## src/rtl/seg7_pkg.sv

```systemverilog
// Shared definitions for the 7-segment display blocks: scan states and the
// active-high a..g glyph patterns for hex digits.
package seg7_pkg;

  typedef enum logic [1:0] {
    ST_DIG0   = 2'd0,
    ST_BLANK0 = 2'd1,
    ST_DIG1   = 2'd2,
    ST_BLANK1 = 2'd3
  } scan_state_e;

  // Active-high patterns, bit 0 = segment a ... bit 6 = segment g
  localparam logic [6:0] SEG_OFF   = 7'h00;
  localparam logic [6:0] SEG_HEX_0 = 7'h3F;
  localparam logic [6:0] SEG_HEX_1 = 7'h06;
  localparam logic [6:0] SEG_HEX_2 = 7'h5B;
  localparam logic [6:0] SEG_HEX_3 = 7'h4F;
  localparam logic [6:0] SEG_HEX_4 = 7'h66;
  localparam logic [6:0] SEG_HEX_5 = 7'h6D;
  localparam logic [6:0] SEG_HEX_6 = 7'h7D;
  localparam logic [6:0] SEG_HEX_7 = 7'h07;
  localparam logic [6:0] SEG_HEX_8 = 7'h7F;
  localparam logic [6:0] SEG_HEX_9 = 7'h6F;
  localparam logic [6:0] SEG_HEX_A = 7'h77;
  localparam logic [6:0] SEG_HEX_B = 7'h7C;
  localparam logic [6:0] SEG_HEX_C = 7'h39;
  localparam logic [6:0] SEG_HEX_D = 7'h5E;
  localparam logic [6:0] SEG_HEX_E = 7'h79;
  localparam logic [6:0] SEG_HEX_F = 7'h71;

  function automatic logic [6:0] hex_pattern(input logic [3:0] nib);
    logic [6:0] pat;
    pat = SEG_OFF;
    case (nib)
      4'h0: pat = SEG_HEX_0;
      4'h1: pat = SEG_HEX_1;
      4'h2: pat = SEG_HEX_2;
      4'h3: pat = SEG_HEX_3;
      4'h4: pat = SEG_HEX_4;
      4'h5: pat = SEG_HEX_5;
      4'h6: pat = SEG_HEX_6;
      4'h7: pat = SEG_HEX_7;
      4'h8: pat = SEG_HEX_8;
      4'h9: pat = SEG_HEX_9;
      4'hA: pat = SEG_HEX_A;
      4'hB: pat = SEG_HEX_B;
      4'hC: pat = SEG_HEX_C;
      4'hD: pat = SEG_HEX_D;
      4'hE: pat = SEG_HEX_E;
      4'hF: pat = SEG_HEX_F;
      default: pat = SEG_OFF;
    endcase
    return pat;
  endfunction

endpackage

```

## src/rtl/hex_to_seg7.sv

```systemverilog
// Combinational nibble to 7-segment decoder, active-high a..g.
module hex_to_seg7
  import seg7_pkg::*;
(
  input  logic [3:0] nibble,
  output logic [6:0] seg
);

  assign seg = hex_pattern(nibble);

endmodule

```

## src/rtl/seg7_dual_scan.sv

```systemverilog
// Two-digit multiplexed 7-segment driver: digit 0 shows x, digit 1 shows y with
// its decimal point. x/y are snapshotted once per frame on entry to DIG0.
module seg7_dual_scan
  import seg7_pkg::*;
#(
  parameter int DIGIT_CYCLES   = 13500,
  parameter int BLANK_CYCLES   = 16,
  parameter bit SEG_ACTIVE_LOW = 1'b1,
  parameter bit DIG_ACTIVE_LOW = 1'b1
) (
  input  logic       clk,
  input  logic       rst_n,
  input  logic       en,
  input  logic [3:0] x,
  input  logic [3:0] y,
  output logic [6:0] seg,
  output logic       dp,
  output logic [1:0] dig,
  output logic       frame_tick
);

  localparam int MAX_CYCLES = (DIGIT_CYCLES > BLANK_CYCLES) ? DIGIT_CYCLES : BLANK_CYCLES;
  localparam int CNT_W      = (MAX_CYCLES > 1) ? $clog2(MAX_CYCLES) : 1;

  localparam logic [CNT_W-1:0] DIGIT_LAST = CNT_W'(DIGIT_CYCLES - 1);
  localparam logic [CNT_W-1:0] BLANK_LAST = CNT_W'(BLANK_CYCLES - 1);

  localparam logic [6:0] SEG_OFF_PIN = SEG_ACTIVE_LOW ? ~SEG_OFF : SEG_OFF;
  localparam logic       DP_OFF_PIN  = SEG_ACTIVE_LOW ? 1'b1 : 1'b0;
  localparam logic [1:0] DIG_OFF_PIN = DIG_ACTIVE_LOW ? 2'b11 : 2'b00;

  function automatic logic [6:0] seg_pins(input logic [6:0] s);
    return SEG_ACTIVE_LOW ? ~s : s;
  endfunction

  function automatic logic dp_pin(input logic d);
    return SEG_ACTIVE_LOW ? ~d : d;
  endfunction

  function automatic logic [1:0] dig_pins(input logic [1:0] d);
    return DIG_ACTIVE_LOW ? ~d : d;
  endfunction

  scan_state_e      state_q, state_d;
  logic [CNT_W-1:0] cnt_q, cnt_d;
  logic [3:0]       x_s_q, x_s_d;
  logic [3:0]       y_s_q, y_s_d;
  logic [6:0]       seg_q, seg_d;
  logic             dp_q, dp_d;
  logic [1:0]       dig_q, dig_d;
  logic             frame_tick_q, frame_tick_d;

  logic             phase_done;
  logic             enter_dig0;
  logic [3:0]       dec_nibble;
  logic [6:0]       dec_seg;
  logic [6:0]       seg_ah;
  logic             dp_ah;
  logic [1:0]       dig_ah;

  // Scan sequencer and frame snapshot
  always_comb begin
    state_d    = state_q;
    cnt_d      = cnt_q + 1'b1;
    x_s_d      = x_s_q;
    y_s_d      = y_s_q;
    enter_dig0 = 1'b0;

    if ((state_q == ST_DIG0) || (state_q == ST_DIG1)) begin
      phase_done = (cnt_q == DIGIT_LAST);
    end else begin
      phase_done = (cnt_q == BLANK_LAST);
    end

    if (!en) begin
      state_d = ST_BLANK1;
      cnt_d   = '0;
    end else if (phase_done) begin
      cnt_d = '0;
      case (state_q)
        ST_DIG0:   state_d = ST_BLANK0;
        ST_BLANK0: state_d = ST_DIG1;
        ST_DIG1:   state_d = ST_BLANK1;
        ST_BLANK1: begin
          state_d    = ST_DIG0;
          enter_dig0 = 1'b1;
        end
        default:   state_d = ST_BLANK1;
      endcase
    end

    if (enter_dig0) begin
      x_s_d = x;
      y_s_d = y;
    end
  end

  // Outputs are computed from the next state so they register on the same edge
  assign dec_nibble = (state_d == ST_DIG1) ? y_s_d : x_s_d;

  hex_to_seg7 u_dec (
    .nibble (dec_nibble),
    .seg    (dec_seg)
  );

  always_comb begin
    seg_ah = SEG_OFF;
    dp_ah  = 1'b0;
    dig_ah = 2'b00;
    case (state_d)
      ST_DIG0: begin
        seg_ah = dec_seg;
        dig_ah = 2'b01;
      end
      ST_DIG1: begin
        seg_ah = dec_seg;
        dp_ah  = 1'b1;
        dig_ah = 2'b10;
      end
      default: ;
    endcase

    seg_d        = seg_pins(seg_ah);
    dp_d         = dp_pin(dp_ah);
    dig_d        = dig_pins(dig_ah);
    frame_tick_d = enter_dig0;
  end

  always_ff @(posedge clk or negedge rst_n) begin
    if (!rst_n) begin
      state_q      <= ST_BLANK1;
      cnt_q        <= '0;
      x_s_q        <= 4'h0;
      y_s_q        <= 4'h0;
      seg_q        <= SEG_OFF_PIN;
      dp_q         <= DP_OFF_PIN;
      dig_q        <= DIG_OFF_PIN;
      frame_tick_q <= 1'b0;
    end else begin
      state_q      <= state_d;
      cnt_q        <= cnt_d;
      x_s_q        <= x_s_d;
      y_s_q        <= y_s_d;
      seg_q        <= seg_d;
      dp_q         <= dp_d;
      dig_q        <= dig_d;
      frame_tick_q <= frame_tick_d;
    end
  end

  assign seg        = seg_q;
  assign dp         = dp_q;
  assign dig        = dig_q;
  assign frame_tick = frame_tick_q;

endmodule

```

## config.mk

```make
export PLATFORM = ihp-sg13g2
export DESIGN_NAME = seg7_dual_scan
export DESIGN_NICKNAME = d
export VERILOG_FILES = /design/src/rtl/seg7_pkg.sv /design/src/rtl/hex_to_seg7.sv /design/src/rtl/seg7_dual_scan.sv
export SDC_FILE = /design/constraint.sdc
export NUM_CORES = 1
export LEC_CHECK = 0
export BUFFER_PORTS_ARGS = -buffer_cell sg13g2_buf_2
export CAP_MARGIN = 15
export CORE_MARGIN = 18
export CORE_UTILIZATION = 58
export DETAILED_ROUTE_END_ITERATION = 8
export PLACE_DENSITY = 0.86
export SLEW_MARGIN = 15
export SYNTH_ARGS = -nofsm -noshare
export SYNTH_HDL_FRONTEND = slang
export SYNTH_SLANG_ARGS = --single-unit
```

## constraint.sdc

```tcl
create_clock -name clk -period 1.95 [get_ports clk]
set_input_delay 0 -clock clk [delete_from_list [all_inputs] [get_ports clk]]
set_output_delay 0 -clock clk [all_outputs]
set_load 0.01 [all_outputs]
```

Word level (Yosys, flattened, before mapping). Memory sizes are Yosys's and may differ from the RTL's. Cells that the tools add are included.

$add $sub $neg: 1. Equal/unequal tests: 6. Multiplexer cells: 15. Bitwise gates (word level): 3. Reduce and logical (&&, ||, !) cells: 4.

Operators with widths (number): 14-bit 2-to-1 mux (2); 14-bit by 1-bit adder with 14-bit output, second input constant (1); 14-bit equality test, second input constant (1); 14-bit by 4-bit equality test with 1-bit output, second input constant (1); 4-bit 2-to-1 mux (3); 2-bit one-hot mux with 4 select lines (1); 7-bit 2-to-1 mux (1); 7-bit NOT (1); 2-bit equality test, second input constant (3); 1-bit 2-to-1 mux (5); 2-bit logical NOT (2); 2-bit 2-to-1 mux (2); 2-bit one-hot mux with 2 select lines (1); 2-bit by 1-bit equality test with 1-bit output, second input constant (1); 2-bit NOT (1); 2-bit OR reduction (1); 1-bit logical OR (1); 1-bit NOT (1).

Flip-flop bits (word level): 35. Bits in read-only memories: 112. Memories kept: 1.

Memories: (name not given) (depth 16, bits a word 7, read ports 1, clocked after Yosys merged registers in 0, wr ports 0, line seg7_pkg.sv:34) `case (nib)`.

Depth between registers and ports, before layout. Gate-level depths: netlist of the first run. An unclocked memory read counts as a cell.

Word-level depth: 10. Gate-level depth with buffers: 10. Gate-level depth less buffers: 8.

Modules after synthesis. A second synthesis of the first run with hierarchy kept.

Cell total of the unflattened synthesis: 197. Area total of the unflattened synthesis: 3436.3 um^2.

By module, submodules not included: seg7_dual_scan (instances 1, cells each 164, area an instance 3070.0 um^2, seq. area each 1665.6 um^2); hex_to_seg7 (instances 1, cells each 33, area an instance 366.3 um^2, seq. area each 0.0 um^2).

Least setup slack after synthesis of the first run. No wires, ideal clock.

Path kind: reg2reg. Start: register state_q[0]. End: register seg_q[1] (netlist: seg[1]). Library setup time: 0.138 ns. Data arrival time: 1.618 ns. Setup slack: 0.193 ns. Stages on the path, launching flop included: 10. Path buffers: 1. Cell sequence: dfrbpq_1 -> and4_1 -> nand4_1 -> a21oi_2 -> buf_8 -> mux2_2 -> a221oi_1 -> or2_2 -> o21ai_1 -> a221oi_1.

Longest elaborated chain between the ends: 10.

Ends and longest elaborated chain: start, declared (line seg7_dual_scan.sv:44) `scan_state_e state_q, state_d;`; start signal, assigned (line seg7_dual_scan.sv:140) `state_q <= state_d;`; branches (longest 8 deep; another with memory 16 x 7 bit); 7-bit 2-to-1 mux * (line seg7_dual_scan.sv:110) `case (state_d)`; 7-bit NOT * (line seg7_dual_scan.sv:33) `return SEG_ACTIVE_LOW ? ~s : s;`; end signal, assigned (line seg7_dual_scan.sv:144) `seg_q <= seg_d;`; end, declared (line seg7_dual_scan.sv:48) `logic [6:0] seg_q, seg_d;`.

Mark *: on every way between the ends.

Final worst setup path of the first run.
Start: register cnt_q[4]. End: register seg_q[4] (netlist: seg[4]).

Longest elaborated chain between the ends: 9.

Ends and longest elaborated chain: start, declared (line seg7_dual_scan.sv:45) `logic [CNT_W-1:0] cnt_q, cnt_d;`; start signal, assigned (line seg7_dual_scan.sv:141) `cnt_q <= cnt_d;`; 14-bit by 4-bit equality test with 1-bit output / 14-bit equality test (equally long branches) (line seg7_dual_scan.sv:72, seg7_dual_scan.sv:70); 1-bit 2-to-1 mux * (line seg7_dual_scan.sv:69) `if ((state_q == ST_DIG0) || (state_q == ST_DIG1)) begin`; 2-bit 2-to-1 mux / 1-bit 2-to-1 mux (equally long branches) (line seg7_dual_scan.sv:78) `end else if (phase_done) begin`; 2-bit 2-to-1 mux / 1-bit 2-to-1 mux (equally long branches) (line seg7_dual_scan.sv:75) `if (!en) begin`; 2-bit equality test / 4-bit 2-to-1 mux (equally long branches) (line seg7_dual_scan.sv:99, seg7_dual_scan.sv:110, seg7_dual_scan.sv:92); 4-bit 2-to-1 mux (line seg7_dual_scan.sv:99) `assign dec_nibble = (state_d == ST_DIG1) ? y_s_d : x_s_d;`; memory 16 x 7 bit; 7-bit 2-to-1 mux * (line seg7_dual_scan.sv:110); 7-bit NOT * (line seg7_dual_scan.sv:33).

Every way passes the cells marked *; elsewhere a longest branch is shown, timed or not.

==> results of run 1 <==
-- cell usage after synthesis --
cell type  number
buf_8           2
inv_1          24
nor3_1          5
or2_2           1
mux2_1          5
mux2_2          5
and3_1          2
nor2_1         32
a221oi_1        7
xor2_1          6
nand3_1         2
a22oi_1         1
buf_2           1
nand2_1        15
and4_1          2
nand4_1         5
a21oi_2         1
o21ai_1         8
buf_1           5
and2_1          3
nor4_1          4
nand2b_2        2
xnor2_1         9
nand2b_1        9
inv_2           2
dfrbpq_1       34
nor2b_1         3
a21oi_1         5
-- metal layers --
| layer | GRT usage, % | part of all wire [%] |
|---|---|---|
| Metal5 | 0 | 0.48 |
| Metal4 | 0 | 2.8 |
| Metal3 | 9.439 | 42 |
| Metal2 | 15.81 | 55 |
-- worst paths after layout --
path / startpoint / endpoint / cells after the start
setup / recovery: cnt_q[4] / seg[4] / 9
hold / removal: en / dig[1] / 4
setup reg to reg: cnt_q[4] / seg[4] / 9
hold reg to reg: cnt_q[0] / cnt_q[0] / 1
max in group asynchronous: rst_n / x_s_q[1] / 4
min in group asynchronous: rst_n / cnt_q[0] / 2
-- worst min-delay path: cells and delay by family --
family / cells / cell delay (ps)
buf+inv: 3 / 240
simple gates: 1 / 70
-- report_power, final --
part            total, W  internal, W  switching, W
Sequential      0.000939     0.000936    0.00000359
Clock           0.000335     0.000178      0.000157
Combinational  0.0000452    0.0000220     0.0000232
Total            0.00132      0.00114      0.000184
-- cells by family (layout without fill, tap and decap cells) --
group	after synthesis	count (layout)	share of synthesized area (%)
muxes	10	10	5.792
and+or+nand+nor	85	85	22.28
DFF	34	34	50.63
xor gates and xnor gates	15	15	6.619
AOI/OAI and AO/OA	22	22	7.445
buffers and inverters	34	93	7.226
-- stage by stage --
stage / util [%] / cell area (sq um) / setup WS (ps) / hold slack (ps) / cells
finish: 71.83 / 3863 / 161.1 / 120.3 / 259
global route: 71.83 / 3863 / 11.95 / 135.7 / 259
CTS: 70.85 / 3810 / 123.9 / 117.6 / 252
detailed placement: 65.08 / 3500 / 131.7 / 170.5 / 228
global placement: 65.08 / 3500 / 188.7 / 167.3 / 228
floorplan: - / 3290 / 193.4 / 95.57 / 200
-- repair_timing --
action                     4_1_cts  5_1_grt
hold endpoints to repair        12        0
setup endpoints to repair        0        4
setup buffers                    0        7
hold buffers                     9        0
-- state kept, by name, indices dropped and copies added (netlist names) --
signal      count
state_q         2
seg             7
y_s_q           4
dig             2
cnt_q          14
frame_tick      1
x_s_q           4
-- area by class of cell --
| type | instances | area share [%] |
|---|---|---|
| repair buffers | 52 | 13.01 |
| flip-flops and latches | 34 | 43.12 |
| clock inverters | 6 | 0.8455 |
| inverters | 26 | 3.758 |
| clock buffers | 9 | 3.382 |
| multi-input cells | 132 | 35.89 |
==> impl_metrics.toml, run 1 <==
[status]
status = "completed"

[critical_path]
slowest_delay_ps = 270
worst_path_max_delay_cell = "a221oi_1"
critPathKind = "reg -> reg"
critPathRequiredTime_ps = 2020
r2r_slack_ps = 160
crit_family = "compound AO/OA/AOI/OAI gates"
worstPathArrival_ps = 1860
startpoint_type = "register"
critPathBufInv = 3
timing.critical_path.mode_cell = "a221oi_1"
critPathMaxFanout = 7
cp-end-kind = "register"
worstPathCellList = "nor4_1 -> nand4_1 -> a21oi_2 -> buf_2 -> mux2_2 -> a221oi_1 -> buf_1 -> inv_1 -> a221oi_1"

[global_route]
grt_pass1_wl_mm = 8.323
grt_pass1_vias = 1471
grt_max_degree = 9
antenna_found_initial = 0
gr-total-overflow = 0
grt_use_total_pct = 6.111

[synthesis]
synth_fp_nets = 211
synth.top_cell.area_share_pct = 50.63
syn_inst = 200
synth_area_per_cell_sq_um = 16.45
syn_area_sq_um = 3290
synth_top_area_cell = "dfrbpq_1"
yosysWarnings = 1
synth_seq_cells = 34
synth.distinct_cells = 28
synth.area.top_cells = "dfrbpq_1, nor2_1, inv_1"
ys_seq_area_share_pct = 50.63

[finish]
syn_to_final_growth_pct = 17.43
final_net_count = 266
final_common_cell = "dfrbpq_1"
final_cell_mix = "dfrbpq_1, nor2_1, inv_1"
fillers = 254
n_antenna_cell = 0
multi_input_area_sq_um = 1386
drive_gt1_share_pct = 16.99
ff_latch_area_sq_um = 1666

[sta]
finalHoldViolCount = 0
final-setup-viol-count = 0
period_minus_slack_ps = 1789
fin_tns_setup_ps = 0
slew_violations = 0
fin_crit_sh_pct = 91.74
tightest_slew_ps = 396.1
fmax_mhz = 559.0
skew_ps = 4.277
drv_fanout = 0
rsz0062_at_grt = "false"
slew_headroom_pct = 84.20

[place]
routabilityCongestion = 0.4549
dpl.hpwl_mm = 3.762
port_buffers = 21

[die]
fp.coreArea_sq_um = 5378
n_tap_cell = 0
die_width_um = 111.3
initial_core_util_pct = 61.17
io_pins = 22
dieArea_sq_um = 12390
rows = 19
die_h_um = 111.3

[power]
p_per_area_nw_per_um2 = 341.5
fin_total_pwr_w = 0.001319
leakage_nw = 116.6
max-vdd-ir-drop_mv = 3.315

[cts]
clk_latency_ps = 220
cts_buffer_depth = 2
clk_pin_slew_ps = 40
clockRootBuffer = "buf_4"
tritoncts = "done"
cts_made_buffers = 9
htreeDepth = 3
cts_sinks = 34
ctsResizeCount = 0

[drt]
vias_per_cell = 5.529
wl_per_cell_um = 19.46
dr.first_iter.drc_count = 64
dr_wl_metal4_um = 139
wl_metal3_mm = 2.111
drcViolationCount = 0
vias = 1432
firstDrtPassIters = 4
drtAntennaViolNets = 0
wl_metal2_mm = 2.762
routed_wl_mm = 5.039

[worst_hold_path]
hp-class = "in -> reg"

[flow_run]
drv_cap = 0
No activity file was read; power rests on OpenSTA's default activity.
==> run 2: changes to the inputs <==
--- a/config.mk
+++ b/config.mk
@@ -10,7 +10,7 @@
 export CORE_MARGIN = 18
 export CORE_UTILIZATION = 58
 export DETAILED_ROUTE_END_ITERATION = 8
-export PLACE_DENSITY = 0.86
+export PLACE_DENSITY = 0.81
 export SLEW_MARGIN = 15
 export SYNTH_ARGS = -nofsm -noshare
 export SYNTH_HDL_FRONTEND = slang
==> run 2 against run 1 <==
  * Worst setup slack got worse by 48 ps
  * Sequential power is essentially flat
  * Via count is 5.0% higher
  * Sequential share of layout area up 0.12 points
  * Wire length grew 9.5%
  * Combinational power is essentially flat
  * Design area is 0.28% lower
  * Global-route usage grew 0.67 points
  * Final cell count down 0.39%
  * First-iteration DRC count up 92%
  * Utilization shrank 0.20 points
  * Largest power group unchanged
==> impl_metrics.toml, run 2 (synthesis results as in run 1) <==
[status]
status = "completed"

[flow_run]
drv_cap = 0

[sta]
fin_crit_sh_pct = 94.18
slew_violations = 0
fmax_mhz = 544.5
fin_tns_setup_ps = 0
tightest_slew_ps = 268.7
skew_ps = 3.828
slew_headroom_pct = 89.28
period_minus_slack_ps = 1837
drv_fanout = 0
final-setup-viol-count = 0
rsz0062_at_grt = "false"
finalHoldViolCount = 0

[drt]
routed_wl_mm = 5.516
wl_metal3_mm = 2.191
dr_wl_metal4_um = 167
vias = 1503
drcViolationCount = 0
dr.first_iter.drc_count = 123
drtAntennaViolNets = 0
firstDrtPassIters = 4
wl_per_cell_um = 21.38
vias_per_cell = 5.826
wl_metal2_mm = 3.155

[global_route]
grt_max_degree = 9
gr-total-overflow = 0
antenna_found_initial = 0
grt-busiest-layer = "Metal2"
grt_pass1_vias = 1467
use_metal3_pct = 9.147
grt_pass1_wl_mm = 9.093
grt_use_total_pct = 6.783
grt_use_metal2_pct = 19.33
grt_util_metal4_pct = 0

[place]
port_buffers = 21
dpl.cell_count = 227
place_area_sq_um = 3489
routabilityCongestion = 0.4631
dpl.hpwl_mm = 4.056

[critical_path]
critPathMaxFanout = 6
worstPathCellList = "and4_1 -> nand4_1 -> a21oi_2 -> mux2_2 -> a221oi_1 -> buf_1 -> buf_1 -> nand2b_1 -> a21oi_1 -> nor4_1"
r2r_cells = 10
critPathKind = "reg -> reg"
timing.critical_path.mode_cell = "buf_1"
worstPathArrival_ps = 1920
r2r_slack_ps = 110
r2r_start = "state_q[0]"
critPathRequiredTime_ps = 2030
rr_endpoint = "seg[3]"
worst_path_max_delay_cell = "dfrbpq_1"
slowest_delay_ps = 240
cp-end-kind = "register"
startpoint_type = "register"

[die]
io_pins = 22
fp.coreArea_sq_um = 5378
n_tap_cell = 0
initial_core_util_pct = 61.17
dieArea_sq_um = 12390
die_width_um = 111.3
die_h_um = 111.3
rows = 19

[cts]
htreeDepth = 3
clockRootBuffer = "buf_4"
cts_buffer_depth = 2
cts_made_buffers = 9
clk_latency_ps = 220
clk_pin_slew_ps = 40
cts_sinks = 34
tritoncts = "done"
ctsResizeCount = 0

[power]
power.switching_w = 0.0001950
p_clk_share_pct = 26.0
combPwrFrac_pct = 3.4
max-vdd-ir-drop_mv = 2.629
swShare_pct = 14.66
p_per_area_nw_per_um2 = 345.3
fin_total_pwr_w = 0.001330
leakage_nw = 115.6
internal-power_w = 0.001135
pwr-share-seq_pct = 70.6

[worst_hold_path]
min_from = "en"
hp-class = "in -> reg"
min_to = "frame_tick"
min_path_cells = 4

[finish]
fin_area_sq_um = 3852
final_cell_mix = "dfrbpq_1, nor2_1, inv_1"
drive_gt1_share_pct = 16.28
final_cells = 258
syn_to_final_growth_pct = 17.10
largest_reg_flops = 14
regMostFlops = "cnt_q"
fillers = 254
multi_input_area_sq_um = 1386
ff_latch_area_sq_um = 1666
final_common_cell = "dfrbpq_1"
final_net_count = 265
n_antenna_cell = 0
==> run 2: layout make-up <==
cell class	count	share of cell area [%]
timing repair buffer	51	12.76
clock inverter	6	0.8479
inverter	26	3.768
multi-input combinational	132	35.99
sequential	34	43.24
clock buffer	9	3.391
==> run 2: worst max path at each step <==
stage | endpoint | cells after the start | from | slack, ps
floorplan | seg[1] | 9 | state_q[0] | 190
global placement | seg[2] | 9 | cnt_q[0] | 200
detailed placement | seg[4] | 9 | state_q[0] | 30
CTS | seg[4] | 9 | state_q[0] | 20
global route | seg[3] | 10 | state_q[0] | 3
finish | seg[3] | 10 | state_q[0] | 110
==> run 2: routing by layer <==
metal	part of all wire [%]	vias to the layer above
Metal1	-	797
Metal2	57	669
Metal3	40	35
Metal4	3.0	2
Metal5	0.036	-
==> run 2: power groups by stage <==
stage / Combinational (W) / Clock (W) / Sequential, W
after global placement: 0.0000325 / 0 / 0.000950
final: 0.0000453 / 0.000345 / 0.000939
after floorplan: 0.0000144 / 0 / 0.000949
after CTS: 0.0000445 / 0.000353 / 0.000939
after global routing: 0.0000501 / 0.000389 / 0.000939
after detailed placement: 0.0000334 / 0 / 0.000950
==> run 2: critical path, delay by kind of cell, from the launching register on <==
kind | cells | cell delay [ps]
buffers and inverters | 2 | 250
AOI/OAI and AO/OA | 3 | 430
muxes | 1 | 240
DFF | 1 | 240
and+or+nand+nor | 4 | 520
==> run 2: what timing repair did <==
| action | 4_1_cts | 5_1_grt |
|---|---|---|
| hold buffers | 9 | 0 |
| endpoints found under the setup margin | 0 | 7 |
| setup buffers | 0 | 7 |
| hold endpoints to repair | 12 | 0 |
==> run 2: per-stage QoR <==
step	utilization (%)	hold WS (ps)	setup slack [ps]
floorplan	-	95.57	193.4
global placement	64.88	168.9	201.4
detailed placement	64.88	174.1	32.19
CTS	70.65	101.5	22.54
global route	71.63	119.6	3.323
finish	71.63	111.3	113.4
==> run 3: changes to the inputs <==
--- a/config.mk
+++ b/config.mk
@@ -14,4 +14,5 @@
 export SLEW_MARGIN = 15
 export SYNTH_ARGS = -nofsm -noshare
 export SYNTH_HDL_FRONTEND = slang
+export SYNTH_HIERARCHICAL = 1
 export SYNTH_SLANG_ARGS = --single-unit
==> run 3 against run 2 <==
  * Synthesized area rose by 4.5%
  * Fmax increased by 4.9%
  * Global-route usage down 0.62 points
  * Final cell count decreased by 3.5%
  * Combinational power down 5.1%
  * Die area increased by 3.0%
  * First-iteration DRC count decreased by 37%
  * Critical path type unchanged
==> impl_metrics.toml, run 3 <==
[status]
status = "completed"

[cts]
clk_pin_slew_ps = 40
clockRootBuffer = "buf_4"
cts_setup_buffers = 0
clk_latency_ps = 220
cts_sinks = 34
cts_made_buffers = 9
cts_buffer_depth = 2
htreeDepth = 3
tritoncts = "done"

[critical_path]
setup.worst_path.end = "seg[5]"
startpoint = "cnt_q[8]"
rr_endpoint = "seg[5]"
worstPathArrival_ps = 1830
r2r_cells = 12
r2r_slack_ps = 200
critPathRequiredTime_ps = 2030
critPathMaxFanout = 6
critPathKind = "reg -> reg"
cp-end-kind = "register"
startpoint_type = "register"
r2r_start = "cnt_q[8]"

[sta]
rsz0062_at_grt = "false"
fin_tns_setup_ps = 0
slew_headroom_pct = 88.07
fin_crit_sh_pct = 89.79
period_minus_slack_ps = 1751
final-setup-viol-count = 0
slew_violations = 0
hold_ws_ps = 64.13
drv_fanout = 0
skew_ps = 5.907
setup_ws_ps = 199.0
tightest_slew_ps = 299.2
fmax_mhz = 571.1
finalHoldViolCount = 0

[flow_run]
drv_cap = 0

[synthesis]
syn_area_sq_um = 3436
synth.top_cell.area_share_pct = 48.47
synth.area.top_cells = "dfrbpq_1, mux2_1, nor2_1"
synth_top_area_cell = "dfrbpq_1"
ys_seq_area_share_pct = 48.47
synth.distinct_cells = 32
ys.flop_type = "dfrbpq_1"
synth_area_per_cell_sq_um = 17.44
yosysWarnings = 4
synth.most_common_cell = "dfrbpq_1"
synth_commonest_cells = "dfrbpq_1, inv_1, nor2_1"
syn_inst = 197
synth_fp_nets = 208
synth_seq_cells = 34

[worst_hold_path]
hp-class = "in -> reg"

[finish]
regMostFlops = "cnt_q"
drive_gt1_share_pct = 18.47
final_net_count = 256
syn_to_final_growth_pct = 13.94
largest_reg_flops = 14
fillers = 279
final_cell_mix = "dfrbpq_1, inv_1, buf_2"
final_common_cell = "dfrbpq_1"
n_antenna_cell = 0

[drt]
drtAntennaViolNets = 0
vias_per_cell = 5.823
vias = 1450
dr.first_iter.drc_count = 78
routed_wl_mm = 5.070
wl_per_cell_um = 20.36
drcViolationCount = 0
wl_metal2_mm = 2.914
wl_metal3_mm = 1.958
dr_wl_metal4_um = 193
firstDrtPassIters = 4

[die]
die_width_um = 113.0
die_h_um = 113.0
rows = 20
initial_core_util_pct = 59.56
dieArea_sq_um = 12760
fp.coreArea_sq_um = 5770
io_pins = 22
n_tap_cell = 0

[place]
place_ws_ps = -0.3163
port_buffers = 21
routabilityCongestion = 0.4662
dpl.hpwl_mm = 3.700

[power]
power.switching_w = 0.0001874
internal-power_w = 0.001146
combPwrFrac_pct = 3.2
p_per_area_nw_per_um2 = 340.5
leakage_nw = 137.2
p_clk_share_pct = 25.4
pwr-share-seq_pct = 71.3
swShare_pct = 14.06
max-vdd-ir-drop_mv = 1.221

[global_route]
gr-total-overflow = 0
grt_use_total_pct = 6.162
grt_pass1_wl_mm = 8.474
antenna_found_initial = 0
grt_pass1_vias = 1431
grt_max_degree = 9
==> run 3: cell count changes after synthesis, moves of 4 or more <==
cell,change
nand2b_1,-4
a22oi_1,+4
nor2_1,-11
nand3_1,+4
a21o_1,+7
mux2_2,-4
mux2_1,+12
a221oi_1,-6
==> run 3: worst min path at each step <==
| stage | startpoint | to | slack [ps] | cells after the start |
|---|---|---|---|---|
| 6_report | en | cnt_q[6] | 60 | 3 |
| 4_1_cts | en | cnt_q[6] | 60 | 3 |
| 3_5_place_dp | y[3] | y_s_q[3] | 190 | 2 |
| 3_3_place_gp | y[3] | y_s_q[3] | 190 | 2 |
| 2_1_floorplan | rst_n | cnt_q[0] | 100 | 0 |
| 5_1_grt | en | cnt_q[6] | 60 | 3 |
==> run 3: critical path, cell delays in order, from the launching register on <==
cell	delay (ps)
dfrbpq_1	230
nor4_2	150
nand4_1	140
a221oi_1	110
buf_2	140
mux2_1	170
a21o_2	170
buf_2	120
inv_1	70
o21ai_1	70
a22oi_1	90
inv_1	50
nor3_1	100
==> run 3: kinds of logic after synthesis <==
kind of cell    synth area share, %
simple gates                  19.80
compound gates                7.228
buf+inv                       8.607
mux                           9.557
xor+xnor                      6.336
flops                         48.47
==> run 3: repair_timing <==
action                                  4_1_cts  5_1_grt
hold endpoints to repair                     10        0
pin swaps                                     0        2
hold buffers                                  9        0
gates resized for setup                       2        9
endpoints found under the setup margin        1        7
==> run 3: layer usage <==
layer   track usage (%)  share of wire, %  up-vias
Metal3            8.835                39       35
Metal2            16.82                57      626
Metal5                0             0.059        -
Metal1                -                 -      787
Metal4                0               3.8        2
==> run 3: layout make-up <==
type | instances | area (sq um) | share of cell area [%]
sequential | 34 | 1666 | 42.54
multi-input combinational | 132 | 1495 | 38.18
timing repair buffer | 45 | 457.2 | 11.68
inverter | 23 | 134.3 | 3.429
clock buffer | 9 | 130.6 | 3.336
clock inverter | 6 | 32.66 | 0.8341
==> run 3: stage by stage <==
| step | util (%) | total power, W | cells | cell area, sq um |
|---|---|---|---|---|
| after global routing | 67.86 | 0.001383 | 249 | 3915 |
| after CTS | 67.36 | 0.001344 | 249 | 3886 |
| after detailed placement | 61.92 | 0.0009943 | 225 | 3573 |
| final | 67.86 | 0.001333 | 249 | 3915 |
| after floorplan | - | 0.0009722 | 197 | 3436 |
| after global placement | 61.92 | 0.0009934 | 225 | 3573 |
==> run 3: power groups by stage <==
stage	combinational, W	sequential, W	clock (W)
global route	0.0000476	0.000950	0.000385
CTS	0.0000433	0.000951	0.000350
floorplan	0.00000964	0.000963	0
global placement	0.0000315	0.000962	0
detailed placement	0.0000323	0.000962	0
finish	0.0000430	0.000951	0.000339
